File: config.mk
export PLATFORM = ihp-sg13g2
export DESIGN_NAME = vector_registers
export DESIGN_NICKNAME = d
export VERILOG_FILES = /design/src/rtl/vector_registers.sv
export SDC_FILE = /design/constraint.sdc
export NUM_CORES = 2
export LEC_CHECK = 0
export BUFFER_PORTS_ARGS = -buffer_cell sg13g2_buf_2
export CAP_MARGIN = 20
export CORE_MARGIN = 17
export CORE_UTILIZATION = 30
export DETAILED_ROUTE_END_ITERATION = 8
export GPL_TIMING_DRIVEN = 1
export PLACE_DENSITY = 0.51
export SLEW_MARGIN = 40
export SYNTH_ARGS = -nofsm -noshare
export SYNTH_HDL_FRONTEND = slang
export SYNTH_SLANG_ARGS = --single-unit
File: constraint.sdc
create_clock -name clk -period 2.3 [get_ports clk]
set_input_delay 0.345 -clock clk [delete_from_list [all_inputs] [get_ports clk]]
set_output_delay 0.345 -clock clk [all_outputs]
set_load 0.01 [all_outputs]
File: src/rtl/vector_registers.sv
// Vector register file: NREGS x LANES x LANE_W, two combinational reads, one masked write,
// post-reset sequential clear. Optional same-cycle write bypass under `VREG_BYPASS_EN`.
module vector_registers #(
  parameter int LANES  = 4,
  parameter int LANE_W = 32,
  parameter int NREGS  = 16
) (
  input  logic                    clk,
  input  logic                    rst,
  input  logic                    WriteEn,
  input  logic [LANES-1:0]        LaneMask,
  input  logic [$clog2(NREGS)-1:0] rd,
  input  logic [$clog2(NREGS)-1:0] Rs1,
  input  logic [$clog2(NREGS)-1:0] Rs2,
  input  logic [LANES*LANE_W-1:0] InputData,
  output logic [LANES*LANE_W-1:0] Rout1,
  output logic [LANES*LANE_W-1:0] Rout2,
  output logic                    Busy
);

  localparam int ADDR_W = $clog2(NREGS);
  localparam int DW     = LANES * LANE_W;

  typedef enum logic [0:0] {CLEAR, READY} state_t;

  state_t              state;
  logic [ADDR_W-1:0]   cnt;
  logic                busy;
  logic [DW-1:0]       regs [NREGS];
  logic [DW-1:0]       rout1;
  logic [DW-1:0]       rout2;

  // Control: clear sequencer; cnt wraps to 0 exactly as the last register is cleared
  always_ff @(posedge clk) begin
    if (rst) begin
      state <= CLEAR;
      cnt   <= '0;
      busy  <= 1'b1;
    end else if (state == CLEAR) begin
      cnt <= cnt + ADDR_W'(1);
      if (cnt == ADDR_W'(NREGS - 1)) begin
        state <= READY;
        busy  <= 1'b0;
      end
    end
  end

  // Array: clear engine owns the array during CLEAR, write port only in READY
  always_ff @(posedge clk) begin
    if (!rst) begin
      if (state == CLEAR) begin
        regs[cnt] <= '0;
      end else if (WriteEn && rd != '0) begin
        for (int i = 0; i < LANES; i++) begin
          if (LaneMask[i]) regs[rd][i*LANE_W +: LANE_W] <= InputData[i*LANE_W +: LANE_W];
        end
      end
    end
  end

  always_comb begin
    rout1 = '0;
    rout2 = '0;
    if (state == READY) begin
      if (Rs1 != '0) rout1 = regs[Rs1];
      if (Rs2 != '0) rout2 = regs[Rs2];
`ifdef VREG_BYPASS_EN
      // rd != 0 guarantees a bypass never leaks data onto a register-0 read
      for (int i = 0; i < LANES; i++) begin
        if (WriteEn && LaneMask[i] && rd != '0) begin
          if (Rs1 == rd) rout1[i*LANE_W +: LANE_W] = InputData[i*LANE_W +: LANE_W];
          if (Rs2 == rd) rout2[i*LANE_W +: LANE_W] = InputData[i*LANE_W +: LANE_W];
        end
      end
`endif
    end
  end

  assign Rout1 = rout1;
  assign Rout2 = rout2;
  assign Busy  = busy;

endmodule

# Word level (Yosys, flattened, before mapping)
# Memory sizes are Yosys's and may differ from the RTL's.
# Index checks and enable logic that the tools add are counted.
# word_totals
regBits,6
latch_bits,0
ramBits,2048
romBits,0
inputBits,147
out_inout_bits,257
wordCells,45
mem_count,1
# classes
n_addsub,1
mul,0
n_div,0
magnitude_cmp,0
eq_ne,1
shift,0
mux,32
bitwise,1
reduce_logical,6
# memory_table
name,depth,width,rd,rd_clocked_by_memory_dff,write_ports,line,text
regs,16,128,2,0,1,29,logic [DW-1:0] regs [NREGS];
# op_table
op,count
128-bit 2-to-1 mux,5
128-bit OR reduction,1
1-bit 2-to-1 mux,25
4-bit nonzero test,3
4-bit 2-to-1 mux,2
"4-bit by 1-bit adder with 4-bit output, second input constant",1
"4-bit equality test, second input constant",1
2-bit AND reduction,1
1-bit logical AND,1
1-bit NOT,1

# Depth between registers and ports, before layout
# depth
depth_word,8
ltp_mapped,12
ltp_nobuf,5

# Least setup slack after synthesis
# OpenSTA, ideal clock, no wires.
# synth_timing
kind,input -> register
from,input port rd[0]
to,memory regs[13][16] (netlist name)
setup_time_ns,0.122
t_arrival_ns,1.626
required_time_ns,2.178
setup_slack_ns,0.552
cell_stages,12
n_path_buf,7
path_cell_list,buf_16 > or4_1 > buf_8 > and4_2 > buf_8 > buf_16 > o21ai_1 > buf_4 > and3_2 > buf_8 > buf_16 > mux2_1
# synth_between
elab_chain_len,8
word_cells_on_any_way,22
classes_between,mux (19); reduce/logical (3)
# synth_rtl
element,line,text
from (decl),12,"input logic [$clog2(NREGS)-1:0] rd,"
4-bit nonzero test,53,end else if (WriteEn && rd != '0) begin
1-bit logical AND,53,
1-bit 2-to-1 mux,53,
1-bit 2-to-1 mux,51,if (state == CLEAR) begin
1-bit 2-to-1 mux,50,if (!rst) begin
1-bit 2-to-1 mux (implied by the code),55,if (LaneMask[i]) regs[rd][i*LANE_W +: LANE_W] <= InputData[i*LANE_W +: LANE_W];
128-bit OR reduction (no source line),--,
128-bit 2-to-1 mux (no source line) / 4-bit 2-to-1 mux (equally long branches),--,
to (decl),29,
# Several ways; a longest one is shown, not always the timed one.

# Worst setup path after layout
# layout_timing
from,input port Rs2[0]
to,output port Rout2[75]
# layout_between
elab_chain_len,3
word_cells_on_any_way,4
classes_between,mux (2); reduce/logical (1); memory (1)
# layout_rtl
element,line,text
from (decl),14,"input logic [$clog2(NREGS)-1:0] Rs2,"
memory read 16 x 128 bit / 4-bit nonzero test (equally long branches),--,
128-bit 2-to-1 mux (*),66,if (Rs2 != '0) rout2 = regs[Rs2];
128-bit 2-to-1 mux (*),64,if (state == READY) begin
to (decl),17,"output logic [LANES*LANE_W-1:0] Rout2,"
# Mark *: on every way between the ends. The rest lies on a longest branch, timed or not.

==> summary.txt <==
worst path arrival time: 1.83 ns
CTS tree: done
layout cell share with drive strength beyond 1: 0.1753
later-pin clock latency in the skew report: 0.51 ns
global-route wire length before repair: 717700 um
# DRC: 0
setup ws final: 0.1273 ns
cell row count: 219
Worst-Margin Slew: 0.4043 ns
largest net degree at the start of global routing: 17
flops & latches, synth: 2054
Leak: 29260 nW
skew final: 0.02343 ns
I/O Buffers: 403
Initial Utilization: 0.3020
post-synthesis sequential area ratio: 0.4836
CP Max Fanout: 8
combinational share of power: 0.056
number of cells after detailed placement: 10.38k
P&R area growth vs syn: 20.12%
Peak supply drop: 11940 uV
routed len/inst: 47.42 um
Post-synth top flop: dfrbpq_1
# Taps: 0
Final ANT Viol Nets: 0
total negative slack: 0 ns
Via Count: 68.86k
Max Cap Violations: 0
leading area contributor after synthesis: dfrbpq_1
Num CTS Buffers: 327
vias in the first global route: 76.75k
Fin. Hold Viols: 0
Worst Hold Class: in2reg
pins over their fanout limit: 4
I/O Pins: 404
First DRT Iteration DRCs: 2954
root buf cell: buf_16
H-tree level count: 6
Yosys warning count: 1
Worst EP required: 1.96 ns
period utilization: 0.9447
Startpoint Class: primary input
# diodes: 0
synth top area cells: dfrbpq_1 48%, mux4_1 20%, mux2_1 20%
Worst Min Path Start: InputData[40]
failing checks: fanout limit
status: complete, but fails checks
Setup Crit Path Kind: in2out
Final Max Slew Viols: 0
Slew headroom: 0.8388
top-area cell type share of the netlist area: 0.4836
Layout Utilization: 0.3627
clock sinks: 2054
Hold Slack: 0.2388 ns
Layout Nets: 10.93k
Total Wirelength: 513100 um
worst r2r src: state$_SDFF_PP0_
GR Util All Layers: 0.08492
Syn Std Cell Area: 208000 um^2
Sequential Power Share: 0.551
clk slew on worst S/H paths: 0.03 ns
sw frac: 0.1597
min cycle time layout: 2.173 ns
Netlist cell types: 37
Die Ht: 866.8 um
core area: 689000 um^2
DP HPWL: 385200 um
total power: 88.25 mW
clock share of power: 0.393
Sw Pwr: 14.10 mW
First-pass DRT Iterations: 4
Power Internal: 74.13 mW
fin cells: 10.82k
global route overflow: 0
power per cell area: 353.1 nW/um^2
Via density: 6.365
Final Setup Violations: 0
fmax: 460.3 MHz
critical path endpoint category: output pin
placed instance area: 230700 um^2
Die Area: 751300 um^2
Mapped Cells: 7472
GPL Wtd Cong: 0.4706
clock buffer depth: 4
initial antenna violation count: 9
Mapped Avg Cell Area: 27.84 um^2
Die W: 866.8 um
CP startpoint: Rs2[0]
Setup WS pre-CTS: -0.2828 ns
unrepaired setup endpoints after global routing: true
final instance area: 249900 um^2
-- cell usage after synthesis, drive strengths merged (2+ instances only) --
master and number:
nand2b 193, inv 4, mux4 1096, mux2 2292
o21ai 4, xnor2 2, nor2b 88, nand3 12
or2 2, a221oi 10, nor2 16, nor3 12
dfrbpq 2054, a22oi 9, nor4 4, and3 14
and2 264, nand4 6, buf 961, or4 2
nand2 223, a21oi 199
-- path summary, 6_finish.rpt --
check | end | slack, ns | depth (start not counted)
hold reg to reg | regs[0][121]$_DFFE_PP_ | 0.28 | 1
hold / removal | regs[11][40]$_DFFE_PP_ | 0.24 | 3
setup / recovery | Rout2[75] | 0.13 | 9
setup reg to reg | regs[5][9]$_DFFE_PP_ | 0.23 | 11
-- layout by cell type (no fill, tap or decap) --
cell / synthesis / layout
a221oi_1: 10 / 10
mux2_1: 2292 / 2292
xnor2_1: 2 / 2
xor2_1: 1 / 1
and3_2: 12 / 12
and3_1: 2 / 2
buf_1: 207 / 513
or2_1: 2 / 2
nand3b_1: 1 / 1
nor4_1: 2 / 1
nor2b_2: 3 / 32
and2_1: 264 / 264
inv_1: 4 / 6
o21ai_1: 4 / 4
dfrbpq_1: 2054 / 2053
mux4_1: 1096 / 1096
or4_1: 2 / 2
nand2_1: 206 / 206
buf_16: 50 / 414
dfrbpq_2: 0 / 1
a21oi_2: 3 / 144
dlygate4sd3_1: 0 / 55
nand2b_2: 0 / 1
nor2b_1: 85 / 56
nor3_2: 1 / 1
nand2_2: 17 / 17
a21oi_1: 196 / 55
nand4_1: 6 / 6
nand3_1: 12 / 12
and4_2: 1 / 1
a21o_1: 1 / 1
nor2_1: 16 / 16
buf_4: 116 / 238
nand2b_1: 193 / 192
a22oi_1: 9 / 9
tiehi: 1 / 2054
buf_2: 330 / 732
buf_8: 258 / 301
nor3_1: 11 / 11
nor4_2: 2 / 3
-- registers in the layout (all words and copies together), names as in the netlist --
signal / flops
regs: 2048
cnt: 4
Busy: 1
state: 1
-- power groups by stage --
stage | sequential, mW | combinational (mW) | clock [mW]
final | 48.6 | 4.95 | 34.7
after global routing | 48.6 | 5.24 | 36.3
after CTS | 48.6 | 4.92 | 34.9
after detailed placement | 49.0 | 4.87 | 0
after global placement | 49.0 | 4.87 | 0
after floorplan | 49.0 | 3.70 | 0
-- area by class of cell --
class | count | area, um^2
clock buffers | 359 | 16260
clock inverters | 2 | 10.89
fillers | 41360 | 439100
inverters | 4 | 21.77
multi-input cells | 4452 | 93750
flip-flops and latches | 2054 | 100600
tie cells | 2054 | 14910
repair buffers | 1894 | 24330
-- cells by family (layout without fill, tap and decap cells) --
family | Yosys count | count (layout) | synth area share
other cells | 1 | 2054 | 0.00003488
buf+inv | 965 | 2259 | 0.06996
xor+xnor | 3 | 3 | 0.0002093
mux | 3388 | 3388 | 0.4006
compound gates | 223 | 223 | 0.01016
simple gates | 838 | 838 | 0.03538
flops | 2054 | 2054 | 0.4836
-- routing by layer --
metal / global-route usage / vias up / routed length [um]
Metal1: - / 35510 / -
Metal2: 0.1990 / 32780 / 271100
Metal3: 0.1446 / 570 / 237400
Metal4: 0.0004135 / 6 / 4524
Metal5: 0 / - / 63
-- worst max-delay path: stages --
cell     delay [ns]
buf_2          0.15
buf_16         0.13
buf_4          0.15
buf_8          0.13
buf_2          0.22
mux4_1         0.29
mux4_1         0.23
nor2b_1        0.09
buf_2          0.08
-- what timing repair did --
item	in CTS	in global routing
endpoints found under the hold margin	151	100
setup buffers	5	18
resized for setup	84	182
hold buffers	31	24
endpoints found under the setup margin	222	222
gates cloned	0	0
pin swaps	1	1
Note: power is estimated with default switching activity, not from simulation.
